### src/rtl/seq_gen_pkg.sv
// Shared types and constants for the serial pattern transmitter.
// Holds the FSM state encoding, the 7-segment hex glyphs and the default idle line level.
package seq_gen_pkg;

    typedef enum logic [1:0] {
        S_IDLE = 2'd0,
        S_SEND = 2'd1,
        S_GAP  = 2'd2
    } state_t;

    localparam logic DEF_IDLE_LEVEL = 1'b1;

    // Segment order {g,f,e,d,c,b,a}, active high
    localparam logic [6:0] SEG_HEX [0:15] = '{
        7'h3F, 7'h06, 7'h5B, 7'h4F, 7'h66, 7'h6D, 7'h7D, 7'h07,
        7'h7F, 7'h6F, 7'h77, 7'h7C, 7'h39, 7'h5E, 7'h79, 7'h71
    };

endpackage

### src/rtl/sequence_generator_seg7.sv
// Combinational hex digit to 7-segment decoder with a pass-through decimal point.
// Output is {dp,g,f,e,d,c,b,a}; zero latency.
module seg7_hex_decoder
    import seq_gen_pkg::*;
(
    input  logic [3:0] val,
    input  logic       dp,
    output logic [7:0] seg
);

    assign seg = {dp, SEG_HEX[val]};

endmodule

### src/rtl/sequence_generator.sv
// Serial pattern transmitter: latches a pattern and shifts it out MSB-first at the tick rate,
// optionally repeating with an idle gap; frame count shown on a 7-segment digit.
module sequence_generator
    import seq_gen_pkg::*;
#(
    parameter int   MAX_LEN    = 8,
    parameter int   LEN_W      = 4,
    parameter int   CNT_W      = 4,
    parameter logic IDLE_LEVEL = DEF_IDLE_LEVEL
) (
    input  logic               clk,
    input  logic               rst,
    input  logic               tick,
    input  logic               start,
    input  logic               stop,
    input  logic               repeat_en,
    input  logic [MAX_LEN-1:0] pat,
    input  logic [LEN_W-1:0]   len,
    input  logic [3:0]         gap,
    output logic               serial_out,
    output logic               bit_valid,
    output logic               busy,
    output logic               frame_done,
    output logic [CNT_W-1:0]   frame_cnt,
    output logic [7:0]         seg
);

    localparam int IDX_W = (MAX_LEN > 1) ? $clog2(MAX_LEN) : 1;

    state_t             state_q, state_d;
    logic [MAX_LEN-1:0] pat_q, pat_d;
    logic [LEN_W-1:0]   len_q, len_d;
    logic [3:0]         gap_len_q, gap_len_d;
    logic [IDX_W-1:0]   idx_q, idx_d;
    logic [3:0]         gap_cnt_q, gap_cnt_d;
    logic               serial_out_q, serial_out_d;
    logic               bit_valid_q, bit_valid_d;
    logic               frame_done_q, frame_done_d;
    logic [CNT_W-1:0]   frame_cnt_q, frame_cnt_d;

    logic [LEN_W-1:0]   len_clamped;
    logic [IDX_W-1:0]   last_idx;

    assign len_clamped = (len > LEN_W'(MAX_LEN)) ? LEN_W'(MAX_LEN) : len;
    assign last_idx    = IDX_W'(len_q - 1'b1);

    always_comb begin
        state_d      = state_q;
        pat_d        = pat_q;
        len_d        = len_q;
        gap_len_d    = gap_len_q;
        idx_d        = idx_q;
        gap_cnt_d    = gap_cnt_q;
        serial_out_d = serial_out_q;
        bit_valid_d  = 1'b0;
        frame_done_d = 1'b0;
        frame_cnt_d  = frame_cnt_q;

        if (stop) begin
            state_d      = S_IDLE;
            serial_out_d = IDLE_LEVEL;
        end else begin
            unique case (state_q)
                S_IDLE: begin
                    if (tick) begin
                        serial_out_d = IDLE_LEVEL;
                    end
                    if (start && (len != '0)) begin
                        state_d   = S_SEND;
                        pat_d     = pat;
                        len_d     = len_clamped;
                        gap_len_d = gap;
                        idx_d     = IDX_W'(len_clamped - 1'b1);
                    end
                end
                S_SEND: begin
                    if (tick) begin
                        serial_out_d = pat_q[idx_q];
                        bit_valid_d  = 1'b1;
                        if (idx_q == '0) begin
                            frame_done_d = 1'b1;
                            frame_cnt_d  = frame_cnt_q + 1'b1;
                            if (repeat_en && (gap_len_q != 4'd0)) begin
                                state_d   = S_GAP;
                                gap_cnt_d = gap_len_q;
                            end else if (repeat_en) begin
                                idx_d = last_idx;
                            end else begin
                                state_d = S_IDLE;
                            end
                        end else begin
                            idx_d = idx_q - 1'b1;
                        end
                    end
                end
                S_GAP: begin
                    // Counter holds the ticks still to idle; the last one re-arms the frame.
                    if (tick) begin
                        serial_out_d = IDLE_LEVEL;
                        if (gap_cnt_q == 4'd1) begin
                            state_d = S_SEND;
                            idx_d   = last_idx;
                        end else begin
                            gap_cnt_d = gap_cnt_q - 1'b1;
                        end
                    end
                end
                default: begin
                    state_d      = S_IDLE;
                    serial_out_d = IDLE_LEVEL;
                end
            endcase
        end
    end

    always_ff @(posedge clk or posedge rst) begin
        if (rst) begin
            state_q      <= S_IDLE;
            pat_q        <= '0;
            len_q        <= '0;
            gap_len_q    <= '0;
            idx_q        <= '0;
            gap_cnt_q    <= '0;
            serial_out_q <= IDLE_LEVEL;
            bit_valid_q  <= 1'b0;
            frame_done_q <= 1'b0;
            frame_cnt_q  <= '0;
        end else begin
            state_q      <= state_d;
            pat_q        <= pat_d;
            len_q        <= len_d;
            gap_len_q    <= gap_len_d;
            idx_q        <= idx_d;
            gap_cnt_q    <= gap_cnt_d;
            serial_out_q <= serial_out_d;
            bit_valid_q  <= bit_valid_d;
            frame_done_q <= frame_done_d;
            frame_cnt_q  <= frame_cnt_d;
        end
    end

    assign serial_out = serial_out_q;
    assign bit_valid  = bit_valid_q;
    assign frame_done = frame_done_q;
    assign frame_cnt  = frame_cnt_q;
    assign busy       = (state_q != S_IDLE);

    seg7_hex_decoder u_seg (
        .val (4'(frame_cnt_q)),
        .dp  (busy),
        .seg (seg)
    );

endmodule

### config.mk
export PLATFORM = asap7
export DESIGN_NAME = sequence_generator
export DESIGN_NICKNAME = d
export VERILOG_FILES = /design/src/rtl/seq_gen_pkg.sv /design/src/rtl/sequence_generator_seg7.sv /design/src/rtl/sequence_generator.sv
export SDC_FILE = /design/constraint.sdc
export NUM_CORES = 1
export LEC_CHECK = 0
export ABC_AREA = 1
export BUFFER_PORTS_ARGS = -buffer_cell BUFx3_ASAP7_75t_R
export CORE_ASPECT_RATIO = 1.1
export CORE_MARGIN = 1.2
export CORE_UTILIZATION = 60
export CORNER = TC
export CTS_CLUSTER_SIZE = 16
export DETAILED_ROUTE_END_ITERATION = 16
export GPL_TIMING_DRIVEN = 0
export PLACE_DENSITY = 0.81
export SYNTH_ARGS = -nofsm -noshare
export SYNTH_HDL_FRONTEND = slang
export SYNTH_HIERARCHICAL = 1
export SYNTH_MINIMUM_KEEP_SIZE = 0
export SYNTH_SLANG_ARGS = --single-unit
### constraint.sdc
# times in ps, capacitances in fF
create_clock -name clk -period 570 [get_ports clk]
set_clock_uncertainty 5 [all_clocks]
set_input_delay 28.5 -clock clk [delete_from_list [all_inputs] [get_ports clk]]
set_output_delay 28.5 -clock clk [all_outputs]
set_load 10 [all_outputs]
==> summary.md, run 1 <==
| Metric | Value |
|---|---|
| Run status | completed |
| Area inside the core boundary | 57.9 um2 |
| Number of cell instances on the worst register-to-register path | 7 |
| Worst-margin pin slew | 271 ps |
| Area enclosed by the die boundary | 104 um2 |
| Via count of the first global-routing pass | 2427 |
| Post-Syn Area per Cell | 0.131 um2 |
| Fraction of final layout cells with drive strength greater than 1 | 0.342 |
| Detailed Route Iter0 Violations | 63 |
| Commonest cells after routing, fill and taps aside | NOR2x1_ASAP7_75t_R (39), BUFx3_ASAP7_75t_R (36), INVx1_ASAP7_75t_R (33) |
| FF+latch count, synth | 31 |
| TritonCTS Buffers | 5 |
| Number of top-level design ports | 38 |
| Slew Limit Headroom | 0.154 |
| Filler cells | 322 |
| Clock tree from TritonCTS | done |
| Vias per Instance | 5.83 |
| Syn-to-layout area delta | 21.8% |
| Multi-input gate area | 21.1 um2 |
| Biggest fanout along the worst timing path | 10 |
| Routed vias | 2484 |
| Data arrival at the endpoint of the critical path | 277 ps |
| Final Cycle Share | 0.545 |
| Clock slew at reported path FFs | 31 ps |
| Aggregate global routing overflow | 0 |
| Count of buffering cells on the critical path with inverters included | 4 |
| Root cell of the clock tree | BUFx2_ASAP7_75t_R |
| Ratio of total power to cell area | 13300 mW/mm2 |
| Tmin final | 311 ps |
| M3 routed WL | 309 um |
| Layout Utilization | 0.771 |
| Largest vdd supply drop | 2.60 mV |
| Width of the die | 9.86 um |
| Number of clock sinks seen by CTS | 31 |
| Class of the worst hold path | input pin to register |
| Routed M4 length | 35 um |
| FF-to-FF End | len_q[0] |
| Total negative setup slack | 0 ps |
| Beginning of the worst hold path | len[1] |
| Post-synthesis sequential area ratio | 0.320 |
| Distinct cells, synth | 30 |
| Cell count of the worst hold path | 3 |
| Crit end category | primary output |
| Final weighted congestion in routability-driven placement | 0.579 |
| Maximum number of pins on one net before global-route repair | 32 |
| Stage delay of the slowest cell on the critical path | 68 ps |
| Worst Path Class, Setup | register to primary output |
| Synthesis Warnings | 33 |
| First-pass GRT wire length | 1030 um |
| Sequence of cells on the critical path | INVx1, BUFx12f, INVx8, OAI21x1, NOR2x1, AOI21x1, BUFx3 |
| Final max-slew violation count | 0 |
| Most common cell after layout, fill and taps aside | NOR2x1_ASAP7_75t_R |
| Area occupied by registers | 11.8 um2 |
| Setup repair after global routing missed its margin | false |
| Number of diodes added for antenna fixing | 0 |
| Gate count after technology mapping | 280 |
| FMAX | 3220 MHz |
| Wire length reported by the detailed router | 602 um |
| Insertion delay of the later-clocked pin in the worst-skew pair | 52 ps |
| HPWL Detailed | 483 um |
| Worst Setup Start Kind | register |
| Max cap viols | 0 |
| GRT Resource Usage Total | 0.0745 |
| Final hold violation count | 0 |
| Reg-to-reg slack, setup | 274 ps |
| Count of input and output buffers | 36 |
| Cell with the largest stage delay on the worst path | DFFASRHQNx1_ASAP7_75t_R |
| Family with the most delay on the worst path | buffers and inverters |
| Total number of placement rows | 29 |
| DRC viols | 0 |
| Reported leakage power | 31.9 nW |
| Wire per inst | 1.41 um |
| Starting density of the core | 0.633 |
| Number of H-tree levels | 2 |
| Capture endpoint of the worst hold path | len_q[1] |
| Reg-to-reg startpoint | state_q[1] |
| Detailed-router iteration count before antenna repair | 3 |
| Die span in y | 10.6 um |
| Worst-case clock buffer depth | 2 |
| Required time of the worst setup path | 537 ps |
| Setup-violating endpoint count in the final report | 0 |
| Source of the critical timing path | frame_cnt[2] |
| Synth Cell Area | 36.7 um2 |
| Remaining antenna violation count after routing | 0 |
| Post-layout nets | 389 |
| WL M2 | 228 um |
## flip-flops by register name, indices dropped and copies added, names as in the netlist
signal,flops
len_q,3
gap_cnt_q,4
idx_q,3
frame_cnt,4
bit_valid,1
state_q,2
pat_q,8
gap_len_q,4
serial_out,1
frame_done,1
## layout make-up
cell class | instances | area share
multi-input cells | 198 | 0.472
flip-flops and latches | 31 | 0.263
repair buffers | 50 | 0.0933
inverters | 40 | 0.0463
plain buffers | 10 | 0.0392
well taps | 58 | 0.0379
tie cells | 31 | 0.0304
clock buffers | 7 | 0.0166
clock inverters | 1 | 0.00163
## worst register-to-register path, stage delays in order, from the launching register on
cell and delay, ps:
DFFASRHQNx1_ASAP7_75t_R 97, NAND2x2_ASAP7_75t_R 39, NOR2x2_ASAP7_75t_R 27, NAND2x2_ASAP7_75t_R 33, INVx6_ASAP7_75t_R 22, BUFx12f_ASAP7_75t_R 28
NOR2x1_ASAP7_75t_R 10, AO21x2_ASAP7_75t_R 18
## synthesized netlist by cell type, drive strengths merged
master / instances / area [um2]
AND3: 10 / 0.875
BUF: 10 / 1.75
NOR3: 1 / 0.160
DFFASRHQN: 31 / 11.8
OAI21: 27 / 3.15
OAI22: 1 / 0.146
TIEHI: 1 / 0.0437
AND2: 8 / 0.816
XNOR2: 3 / 0.481
NAND2: 37 / 3.70
AOI21: 13 / 1.52
INV: 40 / 2.07
AO21: 31 / 2.84
AOI211: 1 / 0.175
OA22: 1 / 0.146
XOR2: 10 / 1.60
NAND3: 4 / 0.642
NOR2: 43 / 3.99
OA21: 8 / 0.816
## metrics by stage
| step | std cells | hold slack (ps) | area [um2] | worst slack, ps | power (mW) |
|---|---|---|---|---|---|
| 5_1_grt | 426 | 1.49 | 44.7 | 245 | 0.615 |
| 3_5_place_dp | 404 | 50.0 | 42.8 | 276 | 0.549 |
| 2_1_floorplan | 310 | 34.6 | 38.0 | 276 | 0.492 |
| 6_report | 426 | 5.35 | 44.7 | 259 | 0.593 |
| 3_3_place_gp | 404 | 49.7 | 42.8 | 277 | 0.546 |
| 4_1_cts | 425 | 0.387 | 44.6 | 259 | 0.595 |
## how the worst max path moves through the flow
stage	end	slack [ps]	cells after the start
global route	seg[3]	245	7
CTS	seg[5]	259	7
finish	seg[3]	259	7
floorplan	len_q[0]	276	7
detailed placement	idx_q[2]	276	8
global placement	idx_q[2]	277	8
## routing by layer
metal,vias up,global-route usage,share of wire
M5,0,0.0279,0.047
M4,30,0.0238,0.058
M6,0,0,0
M7,-,0,0
M3,93,0.154,0.51
M1,1031,-,-
M2,1330,0.156,0.38
## power breakdown
part           switching [mW]  internal, mW
sequential             0.0270         0.101
combinational           0.250         0.169
clock                  0.0232        0.0228
total                   0.301         0.293
## cells by family after synthesis
| group | Yosys count | synth area share |
|---|---|---|
| buffers and inverters | 50 | 0.104 |
| AOI/OAI and AO/OA | 82 | 0.240 |
| DFF | 31 | 0.320 |
| and+or+nand+nor | 103 | 0.278 |
| other | 1 | 0.00119 |
| xor gates and xnor gates | 13 | 0.0568 |
## what timing repair did
item	CTS	global route
resized for setup	0	0
setup buffers	0	0
hold buffers	13	1
hold endpoints to repair	13	1
(Power assumes the default switching activity.)
==> run 2, diff against run 1 <==
Settings changed: ABC_AREA 1 to 0, CORE_UTILIZATION 60 to 52, PLACE_DENSITY 0.81 to 0.75.
Clock period 570 ps to 270 ps, I/O delays scaled along.
==> run 2 against run 1 <==
  * The run now ends with negative setup slack unresolved
  * Flip-flop and latch count did not move
  * Setup slack got worse by 270 ps
  * Utilization fell by 0.65 points
  * Area after synthesis fell by 13%
  * Power rose by 8.1%
  * Combinational power fell by 14%
  * Wire length rose by 8.3%
  * Hold slack got worse by 3.6 ps
  * Global-route usage rose by 0.31 points
  * Clock power rose by 98%
  * Final cell count fell by 2.3%
  * Count of clock-buffer cells in the layout did not move
  * Largest cell class unchanged
==> summary.md, run 2 <==
| Metric | Value |
|---|---|
| Post-Syn Area per Cell | 0.140 um2 |
| Setup repair after global routing missed its margin | true |
| Final Cycle Share | 1.03 |
| Comb power frac | 0.564 |
| Wire per inst | 1.57 um |
| Ratio of total power to cell area | 14500 mW/mm2 |
| Complex-gate fraction of the synthesized area | 0.247 |
| Slew Limit Headroom | 0.160 |
| Switching part of the total power | 0.397 |
| Vias per Instance | 6.13 |
| Sequence of cells on the critical path | INVx2, BUFx6f, XOR2x2, OR3x1, AND3x1, BUFx6f |
| Dominant cell by count in the synthesized netlist | DFFASRHQNx1_ASAP7_75t_R |
| Clock slew at reported path FFs | 25 ps |
| HPWL Detailed | 444 um |
| Hold slack final | 1.80 ps |
| Simple-gate share of the synthesized area | 0.229 |
| WL M2 | 241 um |
| Area inside the core boundary | 57.9 um2 |
| First-pass GRT wire length | 1080 um |
| Detailed-router iteration count before antenna repair | 4 |
| Leading register cell type out of synthesis | DFFASRHQNx1_ASAP7_75t_R |
| Number of clock sinks seen by CTS | 31 |
| Relative contribution of sequential cells to total power | 0.294 |
| Cell count of the worst hold path | 4 |
| Maximum number of pins on one net before global-route repair | 32 |
| Switch Pwr | 255 uW |
| Max cap viols | 0 |
| Cell internal power dissipation | 387 uW |
| Final hold violation count | 0 |
| Cell with the largest stage delay on the worst path | DFFASRHQNx1_ASAP7_75t_R |
| Number of diodes added for antenna fixing | 0 |
| Detailed Route Iter0 Violations | 41 |
| Stage delay of the slowest cell on the critical path | 68 ps |
| Clock tree from TritonCTS | done |
| FMAX | 3590 MHz |
| Synthesis Warnings | 33 |
| Source of the critical timing path | frame_cnt[0] |
| Share of flip-flops with an asynchronous set or reset | 1.00 |
| Most frequent cells after synthesis | DFFASRHQNx1_ASAP7_75t_R (31), INVx1_ASAP7_75t_R (27), NAND2x1_ASAP7_75t_R (27), OA21x2_ASAP7_75t_R (27), OA211x2_ASAP7_75t_R (14) |
| Final max-slew violation count | 0 |
| FF+latch count, synth | 31 |
| Clk network pwr share | 0.142 |
| Reg-to-reg slack, setup | 4 ps |
| Width of the die | 9.86 um |
| Crit end category | primary output |
| Die span in y | 10.6 um |
| Most common cell after layout, fill and taps aside | BUFx3_ASAP7_75t_R |
| Final weighted congestion in routability-driven placement | 0.550 |
| Top post-synthesis cells by area | DFFASRHQNx1_ASAP7_75t_R (37%), OA21x2_ASAP7_75t_R (8.6%), NAND2x1_ASAP7_75t_R (7.4%), OA211x2_ASAP7_75t_R (5.1%), INVx1_ASAP7_75t_R (3.7%) |
| Dominant combinational cell family by area after synthesis | compound AO/OA/AOI/OAI gates |
| Number of top-level design ports | 38 |
| Worst path most repeated cell | BUFx6f_ASAP7_75t_R |
| Post-layout nets | 380 |
| Worst Path Class, Setup | register to primary output |
| Total number of placement rows | 29 |
| Worst Setup Start Kind | register |
| Commonest cells after routing, fill and taps aside | BUFx3_ASAP7_75t_R (52), BUFx2_ASAP7_75t_R (39), DFFASRHQNx1_ASAP7_75t_R (31), TIEHIx1_ASAP7_75t_R (31), OA21x2_ASAP7_75t_R (27) |
| Gate count after technology mapping | 228 |
| Portion of synthesized cell area occupied by the leading cell type | 0.369 |
| Worst-case clock buffer depth | 2 |
| Worst setup path end | seg[0] |
| Syn-to-layout area delta | 39.0% |
| Worst path setup slack after routing | -8.67 ps |
| Routed M4 length | 53 um |
| Number of flip-flops in the largest register | 8 |
| Distinct cells, synth | 38 |
| Filler cells | 306 |
| Remaining antenna violation count after routing | 0 |
| Via count of the first global-routing pass | 2424 |
| Worst-margin pin slew | 269 ps |
| Biggest fanout along the worst timing path | 8 |
| Required time of the worst setup path | 252 ps |
| Area enclosed by the die boundary | 105 um2 |
| Layout Utilization | 0.765 |
| DRC viols | 0 |
| Aggregate global routing overflow | 0 |
| M3 routed WL | 336 um |
| Tmin final | 279 ps |
| Register containing the most flip-flops in the final layout | pat_q |
| Insertion delay of the later-clocked pin in the worst-skew pair | 51 ps |
| Largest vdd supply drop | 3.15 mV |
| Post-synthesis sequential area ratio | 0.369 |
| Reported leakage power | 36.6 nW |
| Number of cell instances on the worst register-to-register path | 5 |
| Number of H-tree levels | 2 |
| Reg-to-reg startpoint | idx_q[0] |
| TritonCTS Buffers | 5 |
| Starting density of the core | 0.550 |
| Failing checks | negative setup slack |
| Fraction of final layout cells with drive strength greater than 1 | 0.536 |
| Synth Cell Area | 31.9 um2 |
| FF-to-FF End | gap_cnt_q[3] |
| Xor and xnor fraction of the mapped netlist area | 0.0517 |
| Wire length reported by the detailed router | 652 um |
| Cell type with the highest aggregate area in the netlist | DFFASRHQNx1_ASAP7_75t_R |
| GRT Resource Usage Total | 0.0776 |
| Root cell of the clock tree | BUFx2_ASAP7_75t_R |
| Routed vias | 2552 |
| Count of input and output buffers | 37 |
| Synthesized-area fraction occupied by adder cells | 0.00823 |
| Data arrival at the endpoint of the critical path | 260 ps |
| Class of the worst hold path | input pin to register |
| Setup-violating endpoint count in the final report | 3 |
| Run status | finished, violations left |
run 2: changes by cell type in the layout (fill, tap and decap cells not counted), sizes merged, moves of 9 or more:
cell,change
AO21,-24
BUF,+44
INV,-10
NOR2,-42
OA21,+19
OA211,+14
OAI21,-22
OR3,+9
OR4,+10
run 2: what timing repair did:
item / in CTS / in global routing
hold buffers: 32 / 0
gates resized for setup: 16 / 12
endpoints found under the hold margin: 20 / 0
setup buffers: 15 / 11
endpoints found under the setup margin: 15 / 14
pin swaps: 4 / 7
run 2: power groups by stage:
stage / combinational [mW] / clock, mW / sequential [mW]
after floorplan: 0.239 / 0 / 0.194
after global placement: 0.283 / 0 / 0.199
after detailed placement: 0.285 / 0 / 0.199
after CTS: 0.333 / 0.0920 / 0.189
after global routing: 0.375 / 0.0959 / 0.190
final: 0.362 / 0.0912 / 0.188
run 2: cell families (layout without fill, tap and decap cells):
logic type | after synthesis | in the layout
AND/OR/NAND/NOR | 73 | 73
AO/OA/AOI/OAI | 69 | 69
buffers and inverters | 42 | 142
flip-flops | 31 | 31
XOR/XNOR | 10 | 10
adder cells (fa/ha/maj) | 2 | 2
other | 1 | 31
run 2: cell type report:
class,instances,area [um2],area share
clock buffer,7,0.744,0.0168
multi-input combinational,154,17.3,0.391
inverter,31,1.56,0.0352
tie,31,1.36,0.0306
timing repair buffer,95,8.49,0.192
buffer,9,1.37,0.0309
tap,58,1.69,0.0382
sequential,31,11.8,0.265
run 2: through the flow:
stage	setup slack [ps]	cell area, um2	power (mW)	cells	setup TNS (ps)
floorplan	-3.49	33.3	0.432	258	-3.49
global placement	-6.18	38.2	0.482	353	-33.2
detailed placement	-6.64	38.2	0.484	353	-40.5
CTS	-7.16	42.8	0.614	405	-20.0
global route	-17.9	44.3	0.661	416	-66.7
finish	-8.67	44.3	0.641	416	-25.3
run 2: critical path, delay by kind of cell, from the launching register on:
| kind | cells | cell delay [ps] |
|---|---|---|
| flops | 1 | 68 |
| simple gates | 2 | 46 |
| buf+inv | 3 | 68 |
| xor+xnor | 1 | 28 |
run 2: per-layer routing:
metal  global-route usage  part of all wire  up-vias
M1                      -                 -     1016
M2                  0.169              0.37     1393
M3                  0.162              0.52      125
M4                 0.0230             0.081       18
M5                 0.0229             0.034        0
M6                      0                 0        0
M7                      0                 0        -
run 2: how the worst min path moves through the flow:
stage | from | endpoint | slack [ps]
2_1_floorplan | stop | state_q[0] | 4
3_3_place_gp | stop | state_q[0] | 25
3_5_place_dp | stop | state_q[0] | 25
4_1_cts | stop | state_q[0] | 0.5
5_1_grt | stop | state_q[0] | 1
6_report | stop | state_q[0] | 2
